<file path="src/rtl/fifo_rd_pkg.sv">
// Shared types for the fifo_v3 read-side stream adapter.
// State encoding and buffer sizing used by the RTL and its interface.
package fifo_rd_pkg;

    typedef enum logic [1:0] {
        RD_EMPTY = 2'd0,
        RD_ONE   = 2'd1,
        RD_TWO   = 2'd2
    } rd_state_e;

    localparam int unsigned RD_BUF_DEPTH = 2;
    localparam int unsigned RD_LVL_W     = $clog2(RD_BUF_DEPTH + 1);

    function automatic logic [RD_LVL_W-1:0] rd_level(input rd_state_e s);
        case (s)
            RD_ONE:  return RD_LVL_W'(1);
            RD_TWO:  return RD_LVL_W'(2);
            default: return '0;
        endcase
    endfunction

endpackage

</file>
<file path="src/rtl/fifo_rd_stream_if.sv">
// FIFO pop port plus downstream valid/ready stream of the read adapter.
// slave = adapter side, master = FIFO/consumer side.
interface fifo_rd_stream_if #(
    parameter int unsigned DATA_WIDTH = 32,
    parameter int unsigned CNT_WIDTH  = 16
);
    import fifo_rd_pkg::*;

    logic                  flush_i;
    logic                  cnt_clr_i;
    logic                  fifo_empty_i;
    logic [DATA_WIDTH-1:0] fifo_data_i;
    logic                  fifo_pop_o;
    logic                  valid_o;
    logic                  ready_i;
    logic [DATA_WIDTH-1:0] data_o;
    logic [RD_LVL_W-1:0]   level_o;
    logic [CNT_WIDTH-1:0]  pop_cnt_o;

    modport slave (
        input  flush_i, cnt_clr_i, fifo_empty_i, fifo_data_i, ready_i,
        output fifo_pop_o, valid_o, data_o, level_o, pop_cnt_o
    );

    modport master (
        output flush_i, cnt_clr_i, fifo_empty_i, fifo_data_i, ready_i,
        input  fifo_pop_o, valid_o, data_o, level_o, pop_cnt_o
    );

endinterface

</file>
<file path="src/rtl/fifo_rd_stream.sv">
// Drains a fifo_v3 pop port into a registered valid/ready stream via a 2-entry head/skid buffer.
// Latency: one cycle from FIFO head to valid_o/data_o; sustains one entry per cycle.
// Backpressure: ready_i low fills the skid slot, then fifo_pop_o drops; pop never depends on ready_i.
module fifo_rd_stream
    import fifo_rd_pkg::*;
#(
    parameter int unsigned DATA_WIDTH = 32,
    parameter int unsigned CNT_WIDTH  = 16
) (
    input  logic                clk_i,
    input  logic                rst_i,
    fifo_rd_stream_if.slave     bus
);

    localparam logic [CNT_WIDTH-1:0] CNT_MAX = '1;
    localparam logic [CNT_WIDTH-1:0] CNT_ONE = {{(CNT_WIDTH-1){1'b0}}, 1'b1};

    rd_state_e             state_q;
    logic [DATA_WIDTH-1:0] head_q;
    logic [DATA_WIDTH-1:0] skid_q;
    logic                  valid_q;
    logic [RD_LVL_W-1:0]   level_q;
    logic [CNT_WIDTH-1:0]  cnt_q;
    logic                  pop;
    logic                  out;

    // Reset gating keeps the FIFO untouched while both sides are held in reset.
    assign pop = !bus.fifo_empty_i && (state_q != RD_TWO) && !bus.flush_i && !rst_i;
    assign out = valid_q && bus.ready_i;

    always_ff @(posedge clk_i or posedge rst_i) begin
        if (rst_i) begin
            state_q <= RD_EMPTY;
            head_q  <= '0;
            skid_q  <= '0;
            valid_q <= 1'b0;
            level_q <= '0;
        end else if (bus.flush_i) begin
            state_q <= RD_EMPTY;
            valid_q <= 1'b0;
            level_q <= '0;
        end else begin
            case (state_q)
                RD_EMPTY: begin
                    if (pop) begin
                        state_q <= RD_ONE;
                        head_q  <= bus.fifo_data_i;
                        valid_q <= 1'b1;
                        level_q <= rd_level(RD_ONE);
                    end
                end
                RD_ONE: begin
                    if (pop && !out) begin
                        state_q <= RD_TWO;
                        skid_q  <= bus.fifo_data_i;
                        level_q <= rd_level(RD_TWO);
                    end else if (pop && out) begin
                        head_q  <= bus.fifo_data_i;
                    end else if (out) begin
                        state_q <= RD_EMPTY;
                        valid_q <= 1'b0;
                        level_q <= rd_level(RD_EMPTY);
                    end
                end
                RD_TWO: begin
                    if (out) begin
                        state_q <= RD_ONE;
                        head_q  <= skid_q;
                        level_q <= rd_level(RD_ONE);
                    end
                end
                default: begin
                    state_q <= RD_EMPTY;
                    valid_q <= 1'b0;
                    level_q <= '0;
                end
            endcase
        end
    end

    // Clear beats a same-cycle pop; the count holds at all-ones.
    always_ff @(posedge clk_i or posedge rst_i) begin
        if (rst_i) begin
            cnt_q <= '0;
        end else if (bus.cnt_clr_i || bus.flush_i) begin
            cnt_q <= '0;
        end else if (pop && (cnt_q != CNT_MAX)) begin
            cnt_q <= cnt_q + CNT_ONE;
        end
    end

    assign bus.fifo_pop_o = pop;
    assign bus.valid_o    = valid_q;
    assign bus.data_o     = head_q;
    assign bus.level_o    = level_q;
    assign bus.pop_cnt_o  = cnt_q;

endmodule

</file>
<file path="src/flat_wrapper.sv">
// flat-port wrapper written by rule: the top's interface ports become plain ports
module fifo_rd_stream_flat import fifo_rd_pkg::*;
#(
    parameter int unsigned DATA_WIDTH = 32,
    parameter int unsigned CNT_WIDTH  = 16
)
  (clk_i, rst_i, bus_flush_i, bus_cnt_clr_i, bus_fifo_empty_i, bus_fifo_data_i, bus_ready_i, bus_fifo_pop_o, bus_valid_o, bus_data_o, bus_level_o, bus_pop_cnt_o);
  fifo_rd_stream_if #(.DATA_WIDTH(DATA_WIDTH), .CNT_WIDTH(CNT_WIDTH)) bus_i ();
  input  logic clk_i;
  input  logic rst_i;
  input wire logic [$bits(bus_i.flush_i)-1:0] bus_flush_i;
  input wire logic [$bits(bus_i.cnt_clr_i)-1:0] bus_cnt_clr_i;
  input wire logic [$bits(bus_i.fifo_empty_i)-1:0] bus_fifo_empty_i;
  input wire logic [$bits(bus_i.fifo_data_i)-1:0] bus_fifo_data_i;
  input wire logic [$bits(bus_i.ready_i)-1:0] bus_ready_i;
  output wire logic [$bits(bus_i.fifo_pop_o)-1:0] bus_fifo_pop_o;
  output wire logic [$bits(bus_i.valid_o)-1:0] bus_valid_o;
  output wire logic [$bits(bus_i.data_o)-1:0] bus_data_o;
  output wire logic [$bits(bus_i.level_o)-1:0] bus_level_o;
  output wire logic [$bits(bus_i.pop_cnt_o)-1:0] bus_pop_cnt_o;
  assign bus_i.flush_i = bus_flush_i;
  assign bus_i.cnt_clr_i = bus_cnt_clr_i;
  assign bus_i.fifo_empty_i = bus_fifo_empty_i;
  assign bus_i.fifo_data_i = bus_fifo_data_i;
  assign bus_i.ready_i = bus_ready_i;
  assign bus_fifo_pop_o = bus_i.fifo_pop_o;
  assign bus_valid_o = bus_i.valid_o;
  assign bus_data_o = bus_i.data_o;
  assign bus_level_o = bus_i.level_o;
  assign bus_pop_cnt_o = bus_i.pop_cnt_o;
  fifo_rd_stream #(.DATA_WIDTH(DATA_WIDTH), .CNT_WIDTH(CNT_WIDTH)) u_core (.clk_i(clk_i), .rst_i(rst_i), .bus(bus_i));
endmodule
</file>
<file path="config.mk">
export PLATFORM = asap7
export DESIGN_NAME = fifo_rd_stream_flat
export DESIGN_NICKNAME = d
export VERILOG_FILES = /design/src/rtl/fifo_rd_pkg.sv /design/src/rtl/fifo_rd_stream_if.sv /design/src/rtl/fifo_rd_stream.sv /design/src/flat_wrapper.sv
export SDC_FILE = /design/constraint.sdc
export NUM_CORES = 1
export LEC_CHECK = 0
export BUFFER_PORTS_ARGS = -buffer_cell BUFx2_ASAP7_75t_R
export CAP_MARGIN = 20
export CELL_PAD_IN_SITES_DETAIL_PLACEMENT = 1
export CELL_PAD_IN_SITES_GLOBAL_PLACEMENT = 2
export CORE_MARGIN = 1
export CORE_UTILIZATION = 41
export CORNER = TC
export CTS_BUF_LIST = BUFx2_ASAP7_75t_R
export DETAILED_ROUTE_END_ITERATION = 16
export PLACE_DENSITY_LB_ADDON = 0.25
export SKIP_CTS_REPAIR_TIMING = 1
export SLEW_MARGIN = 20
export SYNTH_ARGS = -nofsm -noshare
export SYNTH_HDL_FRONTEND = slang
export SYNTH_SLANG_ARGS = --single-unit
export TNS_END_PERCENT = 1
</file>
<file path="constraint.sdc">
# times in ps, capacitances in fF
create_clock -name clk_i -period 430 [get_ports clk_i]
set_input_delay 86 -clock clk_i [delete_from_list [all_inputs] [get_ports clk_i]]
set_output_delay 86 -clock clk_i [all_outputs]
set_load 0.5 [all_outputs]
</file>
==> results.txt, run 1 <==
Worst EP arrival: 245 ps
post-detail-place hpwl: 858 um
Post-route DRC: 0
Die Ht: 14.3 um
worst skew pair latency: 68 ps
Core Footprint: 149 um2
diode count: 0
Post-Synthesis Cell Area: 62.4 um2
H-tree lvl count: 3
final core occ: 50.0%
Worst Path Required: 344 ps
Crit Path Max Fanout: 7
max-capacitance violation count: 0
Worst setup startpoint: u_core.state_q[1]
Max Slew Vio Count: 0
fin cells: 686
Final period util: 77.0%
Setup-failing EPs final: 0
GRT overflow: 0
Max VDD drop: 0.00156 V
Worst-Margin Slew: 170 ps
Post-Route WL: 1230 um
fin area: 74.4 um2
First-pass DRT Iterations: 3
RSZ-0062 raised after global routing: no
P_leak: 51.3 nW
clk root buf: BUFx2
Syn Area/Cell: 0.144 um2
outcome: finished clean
Clock Skews: 6.35 ps
Final ANT Viol Nets: 0
crit path launch type: flop
Worst slew margin: 47.0%
CTS tree: done
vias: 4298
GPL Wtd Cong: 0.521
post-synthesis xor/xnor area fraction: 1.33%
Power Total: 0.574 mW
Num CTS Buffers: 9
vias in the first global route: 4479
die span in x: 14.3 um
first-pass GRT wire length: 2060 um
setup_tns: 0 ps
DR vias/cell: 6.27
fmax: 3.02 GHz
dpl cells: 674
DR WL/cell: 1.79 um
RR Endpoint: u_core.bus.data_o[11]
clock buffer depth: 2
Compound-Gate Fraction of Synth Area: 19.8%
Area Growth Syn to Fin: 19.3%
die area: 205 um2
total global-route track usage: 7.60%
Simple-Gate Fraction of Synth Area: 20.8%
Final min period: 331 ps
Worst-path clk slew: 35 ps
standard-cell rows: 45
pin count of the biggest net entering global routing: 65
Critical R2R Launch: u_core.state_q[0]
Post-Synthesis Cells: 432
synth unique cells: 29
Final Hold Fails: 0
type of element capturing the critical path: output pin
min-delay worst type: in2reg
Cell Pwr Density: 7720 nW/um2
critical path class: reg2out
IO Count: 90
register area share after synthesis: 50.5%
yosys warns: 1
Layout Nets: 633
CTS Sinks: 83
dpl cell area: 73.5 um2
Critical Path End: bus_fifo_pop_o
share of cells above drive strength 1: 32.6%
R2R Setup Slk: 103 ps
Initial Util: 41.9%
largest family of logic cells by synthesized area: simple AND/OR/NAND/NOR gates
R2R depth: 6
PortBufs: 89
adder-cell share of the synthesized area: 0%
Seq cells post-synth: 83
Detailed Route Iter0 Violations: 86
==> cells by family after synthesis <==
logic type                count (synthesis)
AOI/OAI and AO/OA                       121
xor gates and xnor gates                  5
buffers and inverters                    78
DFF                                      83
other                                     1
and+or+nand+nor                         144
==> layer usage <==
layer / wire, um / track usage, %
M2: 486 / 16.6
M3: 597 / 15.1
M4: 91 / 2.40
M5: 49 / 3.27
M6: 0 / 0
M7: 0 / 0
==> stage by stage <==
step | hold WS [ps] | setup WS (ps)
after global routing | 23.4 | 80.3
after global placement | 67.1 | 75.5
after floorplan | 62.5 | 127
final | 31.6 | 98.9
after CTS | 28.3 | 95.0
after detailed placement | 66.8 | 72.6
==> worst max-delay path, cell delays in order, from the launching register on <==
cell         delay [ps]
DFFASRHQNx1          79
INVx2                28
AO21x2               35
INVx1                14
BUFx2                21
==> state kept, by name (all words and copies together), names as in the netlist <==
name                  flops
u_core.bus.pop_cnt_o     16
u_core.bus.data_o        32
u_core.bus.valid_o        1
u_core.state_q            2
u_core.skid_q            32
==> cell usage after synthesis <==
| cell | number | area, um2 |
|---|---|---|
| AND2x2 | 4 | 0.350 |
| AND2x4 | 1 | 0.146 |
| AND3x1 | 5 | 0.437 |
| AND3x2 | 1 | 0.102 |
| AO211x2 | 1 | 0.233 |
| AO21x1 | 37 | 3.24 |
| AO21x2 | 1 | 0.102 |
| AOI211x1 | 2 | 0.350 |
| AOI21x1 | 3 | 0.350 |
| BUFx2 | 9 | 0.656 |
| BUFx3 | 9 | 0.787 |
| BUFx6f | 6 | 0.875 |
| DFFASRHQNx1 | 83 | 31.5 |
| INVx1 | 52 | 2.27 |
| INVx2 | 2 | 0.117 |
| NAND2x1 | 70 | 6.12 |
| NOR2x1 | 39 | 3.41 |
| NOR3x1 | 1 | 0.160 |
| OA211x2 | 2 | 0.233 |
| OA21x2 | 68 | 6.94 |
| OA31x2 | 1 | 0.219 |
| OAI21x1 | 6 | 0.700 |
| OR2x2 | 3 | 0.262 |
| OR3x1 | 10 | 0.875 |
| OR4x1 | 6 | 0.612 |
| OR5x1 | 4 | 0.467 |
| TIEHIx1 | 1 | 0.0437 |
| XNOR2x1 | 2 | 0.350 |
| XNOR2x2 | 3 | 0.481 |
==> worst min path at each step <==
stage / from / to / slack (ps) / depth (start not counted)
floorplan: u_core.bus.pop_cnt_o[13] / u_core.bus.pop_cnt_o[13] / 63 / 1
global placement: u_core.bus.pop_cnt_o[13] / u_core.bus.pop_cnt_o[13] / 67 / 1
detailed placement: u_core.bus.pop_cnt_o[13] / u_core.bus.pop_cnt_o[13] / 67 / 1
CTS: bus_ready_i / u_core.state_q[1] / 28 / 2
global route: bus_ready_i / u_core.state_q[1] / 23 / 2
finish: bus_ready_i / u_core.state_q[1] / 32 / 2
==> power breakdown <==
group          total [mW]  switching (mW)  internal [mW]
combinational       0.169          0.0658          0.103
clock              0.0961          0.0699         0.0262
sequential          0.309          0.0413          0.268
==> area by class of cell <==
type | instances | area, um2
Sequential cell | 83 | 31.5
Tap cell | 90 | 2.62
Tie cell | 83 | 3.63
Timing Repair Buffer | 94 | 7.28
Clock buffer | 11 | 0.802
Fill cell | 1068 | 74.5
Clock inverter | 1 | 0.0583
Multi-Input combinational cell | 270 | 26.1
Inverter | 54 | 2.41
==> placed cells by master, fill, tap and decap left out <==
cell type | synthesis | layout
BUFx2 | 9 | 100
DFFASRHQNx1 | 83 | 83
TIEHIx1 | 1 | 83
NAND2x1 | 70 | 70
OA21x2 | 68 | 68
INVx1 | 52 | 51
NOR2x1 | 39 | 39
AO21x1 | 37 | 37
OR3x1 | 10 | 10
OR4x1 | 6 | 6
OAI21x1 | 6 | 6
AND3x1 | 5 | 5
INVx2 | 2 | 4
OR5x1 | 4 | 4
AND2x2 | 4 | 4
BUFx6f | 6 | 4
OR2x2 | 3 | 3
AOI21x1 | 3 | 3
XNOR2x2 | 3 | 3
AOI211x1 | 2 | 2
XNOR2x1 | 2 | 2
OA211x2 | 2 | 2
AO21x2 | 1 | 1
OA31x2 | 1 | 1
NOR3x1 | 1 | 1
AO211x2 | 1 | 1
AND2x4 | 1 | 1
AND3x2 | 1 | 1
BUFx10 | 0 | 1
No activity file was read; power rests on OpenSTA's default activity.
==> run 2: changes to the inputs <==
--- a/config.mk
+++ b/config.mk
@@ -10,7 +10,7 @@
 export CELL_PAD_IN_SITES_DETAIL_PLACEMENT = 1
 export CELL_PAD_IN_SITES_GLOBAL_PLACEMENT = 2
 export CORE_MARGIN = 1
-export CORE_UTILIZATION = 41
+export CORE_UTILIZATION = 35
 export CORNER = TC
 export CTS_BUF_LIST = BUFx2_ASAP7_75t_R
 export DETAILED_ROUTE_END_ITERATION = 16
==> constraint.sdc (replaced) <==
# times in ps, capacitances in fF
create_clock -name clk_i -period 270 [get_ports clk_i]
set_input_delay 54 -clock clk_i [delete_from_list [all_inputs] [get_ports clk_i]]
set_output_delay 54 -clock clk_i [all_outputs]
set_load 0.5 [all_outputs]
==> run 2 against run 1 <==
The run now ends with setup timing unresolved; sequential cell count unchanged; design area increased by 9.4%; first-iteration DRC count decreased by 8.1%; core utilization decreased by 3.6 points; sequential share of layout area decreased by 3.6 points; via count increased by 5.5%; sequential power increased by 59%; global-route usage decreased by 0.60 points; critical path type unchanged.
==> results.txt, run 2 (synthesis results as in run 1) <==
outcome: finished with violations
failing checks: setup timing
Layout Nets: 702
crit path launch type: flop
Worst path max stage delay: 81 ps
clock buffer depth: 2
GPL Wtd Cong: 0.541
Final min period: 287 ps
Post-Route WL: 1310 um
Clk network pwr share: 18.0%
post-detail-place hpwl: 925 um
Post-route DRC: 0
Buf+Inv Stages, Crit Path: 4
fmax: 3.48 GHz
Worst-path clk slew: 40 ps
Worst Path Required: 216 ps
fin area: 81.4 um2
critical path class: reg2out
Area Growth Syn to Fin: 30.6%
First-pass DRT Iterations: 3
vias in the first global route: 4345
min-delay worst type: in2reg
P_leak: 63.2 nW
pin count of the biggest net entering global routing: 66
H-tree lvl count: 3
Final ANT Viol Nets: 0
cells along the critical path: INVx2 -> AO21x2 -> BUFx6f -> INVx3 -> BUFx3
standard-cell rows: 49
die area: 236 um2
DR WL/cell: 1.70 um
register share of total power: 51.6%
Max Slew Vio Count: 0
Detailed Route Iter0 Violations: 79
dpl cells: 714
Max VDD drop: 0.00266 V
worst skew pair latency: 69 ps
RSZ-0062 raised after global routing: yes
PortBufs: 89
fin cells: 767
CP max-delay cell: DFFASRHQNx1
dpl cell area: 77.0 um2
CTS tree: done
Die Ht: 15.3 um
Worst EP arrival: 233 ps
critical path's top delay family: flip-flops
Crit Path Max Fanout: 4
Worst-Margin Slew: 123 ps
most frequent cells in the layout: BUFx2 (129), DFFASRHQNx1 (83), TIEHIx1 (83), NAND2x1 (69), OA21x2 (68)
clk root buf: BUFx2
Clock Skews: 6.50 ps
Comb pwr share: 30.4%
max-capacitance violation count: 0
Power Total: 0.951 mW
share of cells above drive strength 1: 40.8%
Setup-failing EPs final: 65
type of element capturing the critical path: output pin
first-pass GRT wire length: 2090 um
GRT overflow: 0
setup_tns: -387 ps
P_int: 0.650 mW
Core Footprint: 176 um2
vias: 4534
Worst slew margin: 61.5%
commonest non-fill, non-tap cell in the layout: BUFx2
final worst slack: -17.0 ps
Net Sw Frac: 31.7%
DP Worst Slack: -6.76 ps
die span in x: 15.3 um
DR vias/cell: 5.91
Num CTS Buffers: 9
Initial Util: 35.5%
Cell Pwr Density: 11700 nW/um2
diode count: 0
Final Hold Fails: 0
Final period util: 106%
IO Count: 90
CTS Sinks: 83
total global-route track usage: 6.99%
Fillers: 1188
P_sw: 0.301 mW
[run 2: cell count changes in the layout (fill, tap and decap cells not counted), sizes merged]
cell | previous run | this run
INV | 55 | 60
BUF | 105 | 173
[run 2: through the flow]
step / util [%] / hold WS (ps)
after floorplan: - / 56.5
after global placement: 43.8 / 70.6
after detailed placement: 43.8 / 70.5
after CTS: 44.5 / -3.81
after global routing: 46.3 / 4.67
final: 46.3 / 10.4
[run 2: layout make-up]
| cell class | count | area (um2) | share of cell area, % |
|---|---|---|---|
| Timing Repair Buffer | 163 | 13.6 | 16.7 |
| Clock buffer | 10 | 0.729 | 0.895 |
| Sequential cell | 83 | 31.5 | 38.6 |
| Multi-Input combinational cell | 270 | 26.2 | 32.2 |
| Inverter | 54 | 2.45 | 3.01 |
| Clock inverter | 6 | 0.408 | 0.501 |
| Tie cell | 83 | 3.63 | 4.46 |
| Tap cell | 98 | 2.86 | 3.51 |
[run 2: per-layer routing]
| layer | wire length (um) | share of wire (%) | up-vias | global-route usage, % |
|---|---|---|---|---|
| M1 | - | - | 1766 | - |
| M2 | 532 | 41 | 2512 | 15.8 |
| M3 | 624 | 48 | 195 | 13.5 |
| M4 | 96 | 7.3 | 61 | 2.35 |
| M5 | 54 | 4.1 | 0 | 2.73 |
| M6 | 0 | 0 | 0 | 0 |
| M7 | 0 | 0 | - | 0 |
[run 2: path summary, 6_finish.rpt]
| path | startpoint | end | slack, ps | depth (start not counted) |
|---|---|---|---|---|
| max in group asynchronous | rst_i | u_core.skid_q[13] | 168 | 4 |
| setup reg to reg | u_core.state_q[0] | u_core.bus.data_o[26] | -15 | 7 |
| hold reg to reg | u_core.bus.data_o[22] | u_core.bus.data_o[22] | 67 | 2 |
| min in group asynchronous | rst_i | u_core.skid_q[29] | 15 | 3 |
| setup / recovery | u_core.state_q[1] | bus_fifo_pop_o | -17 | 5 |
| hold / removal | bus_ready_i | u_core.state_q[1] | 10 | 3 |
[run 2: worst register-to-register path, stage by stage, from the launching register on]
cell         delay (ps)
DFFASRHQNx1          67
BUFx3                22
INVx2                10
OR5x1                46
OA31x2               43
BUFx3                38
NAND2x1              20
OA21x2               23
[run 2: power groups by stage]
stage	combinational (mW)	clock, mW	sequential (mW)
floorplan	0.202	0	0.497
global placement	0.276	0	0.501
detailed placement	0.279	0	0.502
CTS	0.281	0.177	0.491
global route	0.307	0.188	0.496
finish	0.289	0.172	0.491
==> run 3: changes to the inputs <==
==> constraint.sdc (replaced) <==
# times in ps, capacitances in fF
create_clock -name clk_i -period 260 [get_ports clk_i]
set_input_delay 52 -clock clk_i [delete_from_list [all_inputs] [get_ports clk_i]]
set_output_delay 52 -clock clk_i [all_outputs]
set_load 0.5 [all_outputs]
==> run 3 against run 2 <==
Non-clock buffer count rose by 8; register-to-register slack got worse by 5 ps; global-route usage barely moved; total power rose by 4.0%; cell count rose by 0.91%; highest routed layer unchanged; critical path depth rose by 1; the flow still finishes with violations (setup timing); worst hold slack got worse by 4.6 ps; clock-buffer cell count did not move; via count rose by 0.79%.
==> results.txt, run 3 (synthesis results as in run 1) <==
share of cells above drive strength 1: 41.6%
Final min period: 294 ps
routed wl M3: 600 um
routed length on M4: 87 um
Setup-failing EPs final: 68
Critical R2R Launch: u_core.state_q[0]
Max VDD drop: 0.00277 V
Cell Pwr Density: 12100 nW/um2
Layout Nets: 710
Worst-path clk slew: 43 ps
clock buffer depth: 2
outcome: finished with violations
min-delay worst type: in2async
CTS Sinks: 83
failing checks: setup timing
standard-cell rows: 49
vias in the first global route: 4527
IO Count: 90
CP max-delay cell: DFFASRHQNx1
crit path launch type: flop
DR vias/cell: 5.90
total global-route track usage: 6.96%
Worst EP arrival: 242 ps
post-detail-place hpwl: 933 um
Max Slew Vio Count: 0
Worst Path Required: 208 ps
WL M2: 531 um
Initial Util: 35.5%
First-pass DRT Iterations: 3
Die Ht: 15.3 um
cells along the critical path: BUFx3 -> AO21x2 -> BUFx6f -> BUFx6f -> INVx3 -> BUFx3
first-pass GRT wire length: 2080 um
area of the multi-input gates: 26.2 um2
Worst setup startpoint: u_core.state_q[0]
GPL Wtd Cong: 0.517
Worst-Margin Slew: 122 ps
Post-Route WL: 1280 um
die span in x: 15.3 um
worst skew pair latency: 69 ps
CTS tree: done
H-tree lvl count: 3
Core Footprint: 176 um2
max-capacitance violation count: 0
Final period util: 113%
Area Growth Syn to Fin: 31.3%
Post-route DRC: 0
vias: 4570
final worst slack: -34.1 ps
Clock Skews: 8.17 ps
RSZ-0062 raised after global routing: yes
fin area: 81.9 um2
critical path class: reg2out
critical path's top delay family: buffers and inverters
Fillers: 1219
PortBufs: 89
clk root buf: BUFx2
Final Hold Fails: 0
Hold WS: 5.80 ps
Worst slew margin: 62.0%
commonest non-fill, non-tap cell in the layout: BUFx2
Buf+Inv Stages, Crit Path: 5
Final ANT Viol Nets: 0
diode count: 0
DR WL/cell: 1.66 um
pin count of the biggest net entering global routing: 46
most frequent cells in the layout: BUFx2 (128), DFFASRHQNx1 (83), TIEHIx1 (83), NAND2x1 (69), OA21x2 (68)
Num CTS Buffers: 9
Worst path max stage delay: 67 ps
dpl cell area: 77.3 um2
Crit Path Max Fanout: 4
R2R Setup Slk: -20 ps
fmax: 3.40 GHz
GRT overflow: 0
P_leak: 63.9 nW
Detailed Route Iter0 Violations: 97
die area: 236 um2
register area: 31.5 um2
type of element capturing the critical path: output pin
==> run 3: changes by cell type in the layout (fill, tap and decap cells not counted), moves of 2 or more <==
cell     change
INVx1        -2
BUFx10       +2
BUFx3        +6
BUFx12f      -2
BUFx6f       +4
==> run 3: per-stage QoR <==
stage	total power [mW]	utilization (%)	instances	setup WS, ps	TNS [ps]
finish	0.989	46.6	774	-34.1	-726
global route	1.03	46.6	774	-47.0	-1244
CTS	0.986	44.6	735	-63.5	-318
detailed placement	0.813	44.0	720	-13.5	-304
global placement	0.808	44.0	720	-11.9	-177
floorplan	0.725	-	514	-11.9	-949
==> run 3: worst register-to-register path: stages (launching register included) <==
cell and delay [ps]:
DFFASRHQNx1 67, BUFx3 26, BUFx3 20, AO21x1 25
OR3x1 38, BUFx10 39, NAND2x1 26, OA21x2 23
==> run 3: worst paths after layout <==
kind                                   endpoint  cells past startpoint
min reg2reg                u_core.bus.data_o[5]                      2
max                              bus_fifo_pop_o                      6
max reg2reg                   u_core.skid_q[21]                      7
min in group clk_i            u_core.state_q[1]                      3
min                           u_core.skid_q[16]                      3
max in group asynchronous     u_core.skid_q[24]                      4
==> run 3: cell type report <==
type,instances,share of cell area (%)
Sequential cell,83,38.4
Multi-Input combinational cell,270,32.0
Timing Repair Buffer,171,17.2
Tie cell,83,4.43
Tap cell,98,3.49
Inverter,54,3.04
Clock buffer,10,0.890
Clock inverter,5,0.445
==> run 3: report_power, final <==
| part | internal (mW) | total, mW | switching (mW) |
|---|---|---|---|
| Sequential | 0.442 | 0.510 | 0.0679 |
| Combinational | 0.188 | 0.301 | 0.113 |
| Clock | 0.0462 | 0.178 | 0.132 |
| Total | 0.676 | 0.989 | 0.313 |
==> run 3: layer usage <==
metal	global-route usage, %	share of wire (%)
M7	0	0
M6	0	0
M5	3.15	4.8
M4	2.13	6.8
M3	13.5	47
M2	15.5	41
